[src/rtl/cpu_ctrl_pkg.sv]
// cpu_ctrl_pkg: shared state encoding and strobe bundle for the fetch sequencer
package cpu_ctrl_pkg;

   typedef enum logic [2:0] {
      S_IDLE   = 3'd0,
      S_T0     = 3'd1,
      S_T1     = 3'd2,
      S_T2     = 3'd3,
      S_EXEC   = 3'd4,
      S_BRANCH = 3'd5,
      S_HALTED = 3'd6,
      S_FAULT  = 3'd7
   } state_t;

   typedef struct packed {
      logic pc_out;
      logic mar_in;
      logic inc_pc;
      logic z_in;
      logic z_lo_out;
      logic pc_in;
      logic mem_read;
      logic mdr_in;
      logic mdr_out;
      logic ir_in;
      logic branch_out;
      logic exec_active;
      logic halted;
      logic fault;
   } strobes_t;

endpackage

[src/rtl/pc_sequencer_wait_timer.sv]
// wait_timer: 8-bit clearable up-counter flagging when it reaches MEM_TIMEOUT
module wait_timer #(
   parameter int unsigned MEM_TIMEOUT = 15
) (
   input  logic clk,
   input  logic clr,
   input  logic start,
   input  logic tick,
   output logic expired
);

   logic [7:0] count;

   // start restarts the count ahead of a new wait; tick advances it one cycle
   always_ff @(posedge clk or posedge clr)
      if (clr) count <= '0;
      else if (start) count <= '0;
      else if (tick) count <= count + 8'd1;

   assign expired = count == 8'(MEM_TIMEOUT);

endmodule

[src/rtl/pc_sequencer.sv]
// pc_sequencer: instruction-fetch and PC-update control-strobe sequencer
module pc_sequencer
   import cpu_ctrl_pkg::*;
#(
   parameter int unsigned MEM_TIMEOUT = 15
) (
   input  logic        clk,
   input  logic        clr,
   input  logic        run,
   input  logic        mem_ready,
   input  logic        exec_done,
   input  logic        branch_req,
   input  logic        halt_req,
   output logic        pc_out,
   output logic        mar_in,
   output logic        inc_pc,
   output logic        z_in,
   output logic        z_lo_out,
   output logic        pc_in,
   output logic        mem_read,
   output logic        mdr_in,
   output logic        mdr_out,
   output logic        ir_in,
   output logic        branch_out,
   output logic        exec_active,
   output logic        halted,
   output logic        fault,
   output logic [31:0] instr_count
);

   state_t   state, next;
   strobes_t s;
   logic     expired;

   // T0 always precedes T1, so clearing there gives a fresh count on T1 entry
   wait_timer #(.MEM_TIMEOUT(MEM_TIMEOUT)) u_timer (
      .clk(clk),
      .clr(clr),
      .start(state == S_T0),
      .tick(state == S_T1 && !mem_ready),
      .expired(expired)
   );

   // state register
   always_ff @(posedge clk or posedge clr)
      if (clr) state <= S_IDLE;
      else state <= next;

   // next-state: mem_ready beats timeout; halt beats branch beats run
   always_comb begin
      next = state;
      case (state)
         S_IDLE:   next = run ? S_T0 : S_IDLE;
         S_T0:     next = S_T1;
         S_T1:     next = mem_ready ? S_T2 : expired ? S_FAULT : S_T1;
         S_T2:     next = S_EXEC;
         S_EXEC:   next = !exec_done ? S_EXEC : halt_req ? S_HALTED :
                          branch_req ? S_BRANCH : run ? S_T0 : S_IDLE;
         S_BRANCH: next = run ? S_T0 : S_IDLE;
         default:  next = state;
      endcase
   end

   // Moore strobe decode
   always_comb begin
      s = '0;
      case (state)
         S_T0:     {s.pc_out, s.mar_in, s.inc_pc, s.z_in} = 4'hf;
         S_T1:     {s.z_lo_out, s.pc_in, s.mem_read, s.mdr_in} = 4'hf;
         S_T2:     {s.mdr_out, s.ir_in} = 2'b11;
         S_EXEC:   s.exec_active = 1'b1;
         S_BRANCH: {s.branch_out, s.pc_in} = 2'b11;
         S_HALTED: s.halted = 1'b1;
         S_FAULT:  s.fault = 1'b1;
         default:  s = '0;
      endcase
   end

   // count completed T2 steps
   always_ff @(posedge clk or posedge clr)
      if (clr) instr_count <= '0;
      else if (state == S_T2) instr_count <= instr_count + 32'd1;

   assign {pc_out, mar_in, inc_pc, z_in, z_lo_out, pc_in, mem_read, mdr_in,
           mdr_out, ir_in, branch_out, exec_active, halted, fault} = s;

endmodule

[config.mk]
export PLATFORM = ihp-sg13g2
export DESIGN_NAME = pc_sequencer
export DESIGN_NICKNAME = d
export VERILOG_FILES = /design/src/rtl/cpu_ctrl_pkg.sv /design/src/rtl/pc_sequencer_wait_timer.sv /design/src/rtl/pc_sequencer.sv
export SDC_FILE = /design/constraint.sdc
export NUM_CORES = 1
export LEC_CHECK = 0
export BUFFER_PORTS_ARGS = -buffer_cell sg13g2_buf_1
export CAP_MARGIN = 0
export CORE_MARGIN = 20
export CORE_UTILIZATION = 55
export CTS_BUF_LIST = sg13g2_buf_4 sg13g2_buf_8
export DETAILED_ROUTE_END_ITERATION = 10
export PLACE_DENSITY = 0.91
export SYNTH_ARGS = -nofsm -noshare
export SYNTH_HDL_FRONTEND = slang
export SYNTH_SLANG_ARGS = --single-unit
export TNS_END_PERCENT = 10
[constraint.sdc]
create_clock -name clk -period 1.5 [get_ports clk]
set_input_delay 0 -clock clk [delete_from_list [all_inputs] [get_ports clk]]
set_output_delay 0 -clock clk [all_outputs]
set_load 0.03 [all_outputs]
# [Word-level counts from Yosys, hierarchy flattened]
# Cells that the tools add are included.
[totals] ff_bits=43 output_inout_bits=46
[classes] n_addsub=2 n_eq_ne=8 muxes=18 reduce_logical=7
[ops] cell="adder 32 x 1 -> 32 bit, second input constant" count=1
[ops] cell="2-to-1 mux 8 bit" count=2
[ops] cell="2-to-1 mux 3 bit" count=5
[ops] cell="case mux 3 bit (5 select lines)" count=1
[ops] cell="== test 3 bit, second input constant" count=4
[ops] cell="adder 8 x 1 -> 8 bit, second input constant" count=1
[ops] cell="== test 8 x 4 -> 1 bit, second input constant" count=1
[ops] cell="2-to-1 mux 1 bit" count=7
[ops] cell="== test 3 x 2 -> 1 bit, second input constant" count=2
[ops] cell="nonzero test 5 bit" count=1
[ops] cell="2-to-1 mux 2 bit" count=2
[ops] cell="2-to-1 mux 4 bit" count=1
[ops] cell="OR reduction 2 bit" count=2
[ops] cell="== test 3 x 1 -> 1 bit, second input constant" count=1
[ops] cell="logical NOT 3 bit" count=1
[ops] cell="nonzero test 2 bit" count=1
[ops] cell="logical AND 1 bit" count=1
[ops] cell="logical NOT 1 bit" count=1

# [Logic depth before layout (Yosys ltp)]
# Gate-level depths: netlist (run 1).
[depth] ltp_word=5 depth_mapped=6

# [Modules after synthesis]
# A second synthesis (run 1) with hierarchy kept.
[unflattened] cells_unflattened=203 area_unflattened_um2=3775.7
[by_module_without_submodules] module="pc_sequencer" instances=1 cells_per_inst=163 area_per_inst_um2=3057.2
[by_module_without_submodules] module="wait_timer" instances=1 cells_per_inst=40 area_per_inst_um2=718.5

# [Worst setup path before layout (run 1)]
# No wires, ideal clock.
[synth_path] kind="register -> register" startpoint="register state[1]" endpoint="register instr_count[25]" t_arrival_ns=1.157 setup_slack_ns=0.216 path_stages_with_launch=7 n_path_buf=2 period_less_slack_ns=1.284 path_cell_list="dfrbpq_1 buf_8 nand3b_1 nor4_2 buf_8 nand4_1 xnor2_1"
[synth_between] elab_chain_cells=1
[synth_rtl] element="start, declared" line_no="pc_sequencer.sv:31" source="state_t state, next;"
[synth_rtl] element="start signal, assigned" line_no="pc_sequencer.sv:47" source="else state <= next;"
[synth_rtl] element="== test 3 x 2 -> 1 bit" line_no="pc_sequencer.sv:82" source="else if (state == S_T2) instr_count <= instr_count + 32'd1;"
[synth_rtl] element="end signal, assigned" line_no="pc_sequencer.sv:82"
[synth_rtl] element="end, declared" line_no="pc_sequencer.sv:28" source="output logic [31:0] instr_count"
# No other way between the ends.
# A chain may end at the register's enable or synchronous reset.

# [Final worst setup path (run 1)]
[layout_path] startpoint="register instr_count[0]" endpoint="register instr_count[30]"
[layout_between] elab_chain_cells=1
[layout_rtl] element="adder 32 x 1 -> 32 bit" line_no="pc_sequencer.sv:82"
# No other way between the ends.

==> run metrics, run 1 <==
outcome=finished clean; Initial Util=0.587; Vias=between 1500 and 2000; register-to-register setup slack=between 150 and 200 ps; Crit Path Class=reg -> reg; RR Startpoint=instr_count[0]; fin crit period=between 1000 and 1500 ps; DP Cell Count=275; DR WL/cell=approximately 24 um; Syn Area/Cell=~18 um^2; pwr dens=between 400 and 500 nW/um^2; DRT iter0 DRCs=84; clock buffer count from CTS=9; total power draw=2.05 mW; Yosys cell types=24; # port buffers=52; CP Data Required Time=about 1600 ps; crit end category=flop; CTS tree=done; Antenna Cells=0; vias in the first global route=1726; layout cell share with drive strength beyond 1=0.0412; GP Congestion=just over 0.5; Slew headroom=0.859; grt ovf=0; first-pass iteration count of the detailed router=4; cells after synthesis=around 210; startpoint types=flop; # Taps=0; Worst R2R Path Depth=5; fin util=0.677; io pins=53; Fin. Hold Viols=0; Die H=about 120 um; Slew Limit Fails=0; Clock Latency Late Sink=220 ps; leakage=between 150 and 200 nW; commonest non-fill, non-tap cell in the layout=buf_1; RR Endpoint=instr_count[30]; final period utilization=0.893; Die ar.=~15000 um^2; Mapped Area=a little under 4000 um^2; Clock Path Buffers=2; FP Rows=21; DPL Wire Length=around 5500 um; Post-CTS Setup Bufs=0; worst slew pin tran=~350 ps; max cap viols=0; RSZ-0062 raised after global routing=no; clk_skew=4.67 ps; Area Growth Syn to Fin=15.3%; hold_ws=58.9 ps; cell chosen for the clock root=buf_4; #FFs+latches synth=43; Sink Count=between 40 and 50; Core Area=around 6600 um^2; Syn Nets=220; Synth warnings=1; WL final=around 7000 um; Antenna Nets Post-Route=0; Critical path origin=instr_count[0]; most frequent cells in the layout=buf_1, dfrbpq_1, xnor2_1; max-fanout violation count=0; final setup fails=0; H-tree depth=3; Via density=roughly 5.9; setup TNS=0 ps; post-layout net count=295; Min-Delay Path Class=in -> async; highest net fanout along the worst path=6; Fmax achieved=around 750 MHz; Cell Count, Final, Fillers Out=just under 300; Die Wd=~120 um; first-pass GRT wire length=between 10000 and 15000 um; worst vdd ir=~0.007 V; Post-route DRC=0; initial antenna violation count=0; GRT Total Usage=0.0640; sequential element share of the synthesized area=0.541; WP data arrival=~1400 ps; largest net degree at the start of global routing=9; Worst-path clk slew=50 ps
-- how the worst max path moves through the flow --
stage / to / depth (start not counted)
CTS: instr_count[30] / 5
finish: instr_count[30] / 5
floorplan: instr_count[25] / 6
global route: instr_count[30] / 5
global placement: instr_count[20] / 6
detailed placement: instr_count[30] / 5
-- stage by stage --
step	worst slack (ps)	cell area, um^2
floorplan	216	3890
global placement	247	4300
detailed placement	154	4300
CTS	135	4490
global route	38.0	4490
finish	160	4490
-- timing repair --
action,in CTS,in global routing
resized for setup,0,0
endpoints found under the hold margin,1,0
hold buffers,2,0
-- flip-flops by register name, summed over array words and instances (netlist names) --
name / cells
instr_count: 32
state: 3
u_timer.count: 8
-- routing by layer --
| metal | GRT usage | wire (um) |
|---|---|---|
| Metal2 | 0.173 | 3930 |
| Metal3 | 0.0930 | 2850 |
| Metal4 | 0 | 205 |
| Metal5 | 0 | 0 |
-- report_power, final --
part / internal [mW] / switching [mW]
logic: 0.0108 / 0.0212
clock network: 0.231 / 0.252
registers: 1.54 / 0.00139
total: 1.78 / 0.275
-- critical path: stages, from the launching register on --
cell      delay [ps]
dfrbpq_1         240
nand4_1          190
nor4_2           320
buf_1            190
nand4_1          150
xnor2_1          130
-- synth_stat cells --
library cell,instances,area share
nor3_1,6,0.014
mux2_1,1,0.0047
buf_8,3,0.018
inv_1,14,0.020
buf_1,8,0.015
nand3b_1,3,0.0098
a21oi_1,4,0.0093
nand2b_1,4,0.0093
xnor2_1,34,0.13
dfrbpq_1,43,0.54
or2_1,1,0.0023
nor2_1,12,0.022
and2_1,11,0.026
nand2_1,12,0.022
or4_1,1,0.0037
xor2_1,2,0.0075
nor4_1,6,0.017
o21ai_1,7,0.016
nor4_2,1,0.0056
nand3_1,14,0.033
and3_1,4,0.013
nand4_1,19,0.053
or3_1,1,0.0033
and4_1,2,0.0075
-- logic make-up after synthesis --
| logic type | synth area share |
|---|---|
| and+or+nand+nor | 0.241 |
| muxes | 0.00466 |
| buffers and inverters | 0.0527 |
| DFF | 0.541 |
| AOI/OAI and AO/OA | 0.0256 |
| xor gates and xnor gates | 0.134 |
-- layout make-up --
type                    count  area, um^2
clock inverters             5        27.2
clock buffers               9         131
fillers                   310        2140
multi-input cells         145        1580
flip-flops and latches     43        2110
inverters                  14        76.2
repair buffers             75         566
Power figures use the tool's default switching activity.
==> run 2, diff against run 1 <==
--- a/config.mk
+++ b/config.mk
@@ -5,13 +5,14 @@
 export SDC_FILE = /design/constraint.sdc
 export NUM_CORES = 1
 export LEC_CHECK = 0
+export ABC_AREA = 1
 export BUFFER_PORTS_ARGS = -buffer_cell sg13g2_buf_1
 export CAP_MARGIN = 0
 export CORE_MARGIN = 20
 export CORE_UTILIZATION = 55
 export CTS_BUF_LIST = sg13g2_buf_4 sg13g2_buf_8
 export DETAILED_ROUTE_END_ITERATION = 10
-export PLACE_DENSITY = 0.91
+export PLACE_DENSITY = 0.92
 export SYNTH_ARGS = -nofsm -noshare
 export SYNTH_HDL_FRONTEND = slang
 export SYNTH_SLANG_ARGS = --single-unit
==> run 2 against run 1 <==
Against the previous run:
- critical path depth rose by 3
- global-route usage fell by 0.096 points
- die area fell by 4.9%
- sequential power barely moved
- area after synthesis fell by 7.2%
- combinational power barely moved
- core utilization rose by 1.2 points
- non-clock buffer count fell by 11
- maximum frequency rose by 0.88%
- sequential share of layout area rose by 3.2 points
- first-iteration DRC count rose by 4.8%
- worst hold slack got worse by 43 ps
==> run metrics, run 2 <==
outcome=finished clean; crit end category=flop; fin crit period=1330 ps (-11.7 ps); Worst R2R Path Depth=8 (+3); Die Wd=121 um (-2.5%); final setup fails=0 (unchanged); fin util=0.689 (+0.0122); Mapped Area=3610 um^2 (-7.2%); Core Area=6100 um^2 (-8.0%); Synth top cells by count=dfrbpq_1, nand2_1, inv_1, nor2_1, a21oi_1; Antenna Nets Post-Route=0 (unchanged); Post-synth top flop=dfrbpq_1; startpoint types=flop; # Taps=0 (unchanged); Clock Path Buffers=2 (unchanged); DP Worst Slack=161 ps (+6.52 ps); Crit Path Class=reg -> reg; clock buffer count from CTS=9 (unchanged); footprint of the multi-input gates=1330 um^2 (-16%); setup TNS=0 ps (unchanged); highest net fanout along the worst path=7 (+1); fill count=288 (-7.1%); register-to-register setup slack=170 ps (about the same); commonest non-fill, non-tap cell in the layout=buf_1; H-tree depth=3 (unchanged); grt ovf=0 (unchanged); WHS Endpoint=state[1]; cells after synthesis=205 (-3.8%); first-pass GRT wire length=9790 um (-13%); io pins=53 (unchanged); worst slew pin tran=249 ps (-105 ps); DRT iter0 DRCs=88 (+4.8%); DR WL/cell=23.0 um (-3.9%); Area after DPL=4010 um^2 (-6.7%); sequential element share of the synthesized area=0.583 (+0.0422); Antenna Cells=0 (unchanged); Largest register FFs=32 (unchanged); CTS tree=done; Min-Delay Path Class=in -> reg; cell chosen for the clock root=buf_4; Slew Limit Fails=0 (unchanged); Final WS setup=172 ps (+11.7 ps); routed length on Metal2=3490 um (-11%); RR Startpoint=state[0]; Fmax achieved=753 MHz (+0.88%); Sink Count=43 (unchanged); leakage=140 nW (-11%); pwr dens=490 nW/um^2 (+6.9%); Vias=1533 (-11%); GP Congestion=0.518 (+2.9%); FP Rows=20 (-4.8%); vias in the first global route=1554 (-10%); largest net degree at the start of global routing=9 (unchanged); WL final=6380 um (-8.6%); CP Data Required Time=1610 ps (about the same); Worst-path clk slew=50 ps (about the same); WP data arrival=1430 ps (about the same); Slew headroom=0.901 (+0.0419); Metal3 Wirelength=2820 um (-1.0%); top cell type by total area after synthesis=dfrbpq_1; Die H=121 um (-2.5%); first-pass iteration count of the detailed router=4 (unchanged); DPL Wire Length=5020 um (-9.4%); layout cell share with drive strength beyond 1=0.101 (+0.0598); final period utilization=0.885 (-0.00781); Post-route DRC=0 (unchanged); Syn Nets=212 (-3.6%); biggest regs=instr_count x32, u_timer.count x8, state x3; clk_skew=5.30 ps (+0.635 ps); hold path cells=3; initial antenna violation count=0 (unchanged); Initial Util=0.592 (+0.00523); Die ar.=14600 um^2 (-4.9%); Fin. Hold Viols=0 (unchanged); Via density=5.53 (-6.1%); count leader, synth=dfrbpq_1; Clock Latency Late Sink=230 ps (about the same); RR Endpoint=instr_count[31]; max-fanout violation count=0 (unchanged); most frequent cells in the layout=buf_1, dfrbpq_1, inv_1; ranking of synthesized cells by area=dfrbpq_1, xnor2_1, nand2_1; RSZ-0062 raised after global routing=no; #FFs+latches synth=43 (unchanged); Area Growth Syn to Fin=16.3%; post-synth top area share=0.583 (+0.0422); final instance area=4200 um^2 (-6.4%); # port buffers=52 (unchanged); Reg area=2110 um^2 (unchanged); GRT Total Usage=0.0631 (-0.000956); Largest Register=instr_count; max cap viols=0 (unchanged); hold_ws=16.0 ps (-42.9 ps); worst vdd ir=0.00747 V (+6.6%); hold path start=halt_req; post-layout net count=281 (-4.7%); Yosys cell types=21 (-13%); Synth warnings=1 (unchanged); Syn Area/Cell=17.6 um^2 (-3.6%); routed wl Metal4=71 um (-65%)
-- run 2: cell count changes after synthesis, sizes merged, moves of 6 or more --
cell   change
a21oi     +10
and2      -11
inv        +8
nand2     +15
nand4     -12
nor2      +12
nor2b      +9
nor3       +6
nor4       -6
xnor2     -21
xor2       +8
-- run 2: layout make-up --
cell class / count / share of cell area
clock buffer: 9 / 0.0311
multi-input combinational: 134 / 0.316
inverter: 22 / 0.0315
clock inverter: 5 / 0.00648
sequential: 43 / 0.502
timing repair buffer: 64 / 0.113
-- run 2: power by group --
| group | total (mW) | switching (mW) | internal (mW) |
|---|---|---|---|
| registers | 1.54 | 0.00132 | 1.54 |
| clock network | 0.485 | 0.254 | 0.230 |
| logic | 0.0318 | 0.0224 | 0.00932 |
| total | 2.06 | 0.278 | 1.78 |
-- run 2: critical path, stage by stage, from the launching register on --
cell,delay [ps]
dfrbpq_1,230
inv_4,50
nor2_2,90
nand2_2,170
nor3_1,140
nand4_1,180
nor2b_2,110
nand3_1,130
xnor2_1,120
-- run 2: cells by family after synthesis --
kind of cell | Yosys count | synth area share
compound gates | 16 | 0.0402
buf+inv | 28 | 0.0487
xor+xnor | 23 | 0.0925
simple gates | 95 | 0.235
flops | 43 | 0.583
-- run 2: metal layers --
layer   share of wire  track usage
Metal3           0.44       0.0996
Metal2           0.55        0.160
Metal5              0            0
Metal4          0.011            0
-- run 2: repair_timing --
action	in CTS	in global routing
hold buffers	1	0
endpoints found under the setup margin	0	1
hold endpoints to repair	1	0
resized for setup	0	0
setup buffers	0	2
-- run 2: worst max path at each step --
stage / start / end / slack [ps] / cells past startpoint
6_report: state[0] / instr_count[31] / 170 / 8
5_1_grt: state[0] / instr_count[27] / 70 / 10
4_1_cts: state[0] / instr_count[27] / 140 / 9
3_5_place_dp: instr_count[3] / instr_count[27] / 160 / 9
3_3_place_gp: instr_count[3] / instr_count[26] / 230 / 8
2_1_floorplan: instr_count[0] / instr_count[27] / 220 / 9
-- run 2: metrics by stage --
stage / power [mW] / std cells
final: 2.06 / 277
after global routing: 2.11 / 277
after CTS: 2.06 / 275
after detailed placement: 1.59 / 260
after global placement: 1.59 / 260
after floorplan: 1.58 / 205
==> run 3, diff against run 2 <==
--- a/config.mk
+++ b/config.mk
@@ -5,14 +5,15 @@
 export SDC_FILE = /design/constraint.sdc
 export NUM_CORES = 1
 export LEC_CHECK = 0
-export ABC_AREA = 1
 export BUFFER_PORTS_ARGS = -buffer_cell sg13g2_buf_1
 export CAP_MARGIN = 0
 export CORE_MARGIN = 20
 export CORE_UTILIZATION = 55
 export CTS_BUF_LIST = sg13g2_buf_4 sg13g2_buf_8
 export DETAILED_ROUTE_END_ITERATION = 10
-export PLACE_DENSITY = 0.92
+export PLACE_DENSITY = 0.91
+export REMOVE_ABC_BUFFERS = 1
+export SETUP_SLACK_MARGIN = 0.02
 export SYNTH_ARGS = -nofsm -noshare
 export SYNTH_HDL_FRONTEND = slang
 export SYNTH_SLANG_ARGS = --single-unit
==> run 3 against run 2 <==
Against the previous run:
- first-iteration DRC count is 30% lower
- critical endpoint is now mar_in
- die area is 5.2% higher
- largest power group unchanged
- sequential power hardly changed
- critical path type is now reg -> out
- combinational power is 4% lower
- clock skew is 1.3 ps higher
==> run metrics, run 3 (synthesis results as in run 1) <==
outcome=finished clean; fin crit period=1310 ps (-15.2 ps); Core Area=6630 um^2 (+8.8%); WP data arrival=1310 ps (-120 ps); Largest Register=instr_count; GRT Total Usage=0.0618 (-0.00126); DPL Wire Length=5450 um (+8.5%); clk_skew=6.57 ps (+1.27 ps); combinational share of power=0.015 (about the same); most frequent cells in the layout=buf_1, dfrbpq_1, xnor2_1; Post-CTS Setup Bufs=0 (unchanged); Clock Path Buffers=2 (unchanged); biggest regs=instr_count x32, u_timer.count x8, state x3; hold path start=mem_ready; # port buffers=52 (unchanged); Antenna Cells=0 (unchanged); largest net degree at the start of global routing=9 (unchanged); GP Congestion=0.501 (-3.3%); Crit Path Class=reg -> out; Area Growth Syn to Fin=15.2%; first-pass iteration count of the detailed router=4 (unchanged); worst slew pin tran=308 ps (+59.2 ps); Slew headroom=0.877 (-0.0236); Slew Limit Fails=0 (unchanged); # Taps=0 (unchanged); hold_ws=51.2 ps (+35.3 ps); max cap viols=0 (unchanged); CP Data Required Time=1500 ps (-110 ps); switch share=0.130 (-0.00500); max-fanout violation count=0 (unchanged); global route hottest layer=Metal2; H-tree depth=3 (unchanged); cell chosen for the clock root=buf_4; Seq pwr share=0.752 (+0.003); FP Rows=21 (+5.0%); Die Wd=124 um (+2.6%); footprint of the multi-input gates=1580 um^2 (+19%); RSZ-0062 raised after global routing=no; Initial Util=0.587 (-0.00523); Clock Latency Late Sink=220 ps (about the same); clock power share=0.233 (-0.003); leakage=159 nW (+14%); Fin. Hold Viols=0 (unchanged); io pins=53 (unchanged); initial antenna violation count=0 (unchanged); Vias=1744 (+14%); internal power=1.78 mW (about the same); Fmax achieved=762 MHz (+1.2%); Worst-path clk slew=40 ps (about the same); highest net fanout along the worst path=7 (unchanged); first-pass GRT wire length=10800 um (+10%); fill count=305 (+5.9%); Die ar.=15400 um^2 (+5.2%); final period utilization=0.875 (-0.0101); Min-Delay Path Class=in -> reg; fin util=0.677 (-0.0125); crit end category=output pin; commonest non-fill, non-tap cell in the layout=buf_1; grt Metal2 use=0.168 (+0.00813); Die H=124 um (+2.6%); Final WS setup=187 ps (+15.2 ps); final setup fails=0 (unchanged); DRT iter0 DRCs=62 (-30%); clock buffer count from CTS=9 (unchanged); Sw Pwr=266 uW (-4.2%); Via density=5.99 (+8.3%); CTS tree=done; Largest register FFs=32 (unchanged); total power draw=2.05 mW (-0.50%); grt ovf=0 (unchanged); Post-route DRC=0 (unchanged); Sink Count=43 (unchanged); layout cell share with drive strength beyond 1=0.0378 (-0.0633); GR Metal3 Demand/Resource=0.0886 (-0.0109); worst vdd ir=0.00476 V (-36%); Antenna Nets Post-Route=0 (unchanged); post-layout net count=295 (+5.0%); DP Worst Slack=227 ps (+66.1 ps); pwr dens=456 nW/um^2 (-6.8%); vias in the first global route=1687 (+8.6%); startpoint types=flop; WL final=6740 um (+5.6%); DR WL/cell=23.2 um (+0.56%); Reg area=2110 um^2 (unchanged); Metal4 Usage GRT=0.000605 (+0.000605); Critical path origin=state[2]; RR Startpoint=instr_count[7]
==> run 3: changes by cell type in the layout (fill, tap and decap cells not counted), moves of 7 or more <==
cell	change
buf_1	+10
nand4_1	+12
nor2_1	-7
a21oi_1	-10
and2_1	+11
xnor2_1	+21
xor2_1	-8
nor2b_1	-7
nand2_1	-10
==> run 3: what timing repair did <==
item / CTS / global route
hold buffers: 2 / 0
gates resized for setup: 0 / 0
endpoints found under the hold margin: 1 / 0
==> run 3: worst paths after layout <==
| kind | endpoint | slack, ps | cells past startpoint |
|---|---|---|---|
| worst max-delay path | mar_in | 190 | 5 |
| worst min-delay path | u_timer.count[0] | 50 | 4 |
| worst max register to register | instr_count[26] | 200 | 5 |
| worst min register to register | instr_count[31] | 280 | 1 |
| max in group asynchronous | instr_count[25] | 940 | 4 |
| min in group asynchronous | instr_count[7] | 120 | 2 |
==> run 3: cell type report <==
type | count | area share
clock buffer | 9 | 0.0291
multi-input combinational | 145 | 0.352
timing repair buffer | 75 | 0.126
sequential | 43 | 0.470
inverter | 14 | 0.0170
clock inverter | 5 | 0.00607
==> run 3: critical path, cell delays in order (launching register included) <==
cell and delay, ps:
dfrbpq_1 220, buf_1 130, nand2b_1 120, nor2_1 250, buf_1 190, buf_1 180
==> run 3: stage by stage <==
step                instance area [um^2]  cells  TNS (ps)
floorplan                           3760    202     -1390
global placement                    4290    275         0
detailed placement                  4290    275         0
CTS                                 4490    291         0
global route                        4490    291         0
finish                              4490    291         0
==> run 3: routing by layer <==
metal   vias up  wire length, um
Metal5        -                0
Metal3       48             2690
Metal2      779             3850
Metal4        2              200
Metal1      915                -
==> run 3: power by group through the flow <==
stage | clock [mW] | combinational [mW] | sequential, mW
after floorplan | 0 | 0.0157 | 1.56
after global placement | 0 | 0.0271 | 1.56
after detailed placement | 0 | 0.0281 | 1.56
after CTS | 0.485 | 0.0308 | 1.54
after global routing | 0.520 | 0.0336 | 1.54
final | 0.476 | 0.0305 | 1.54
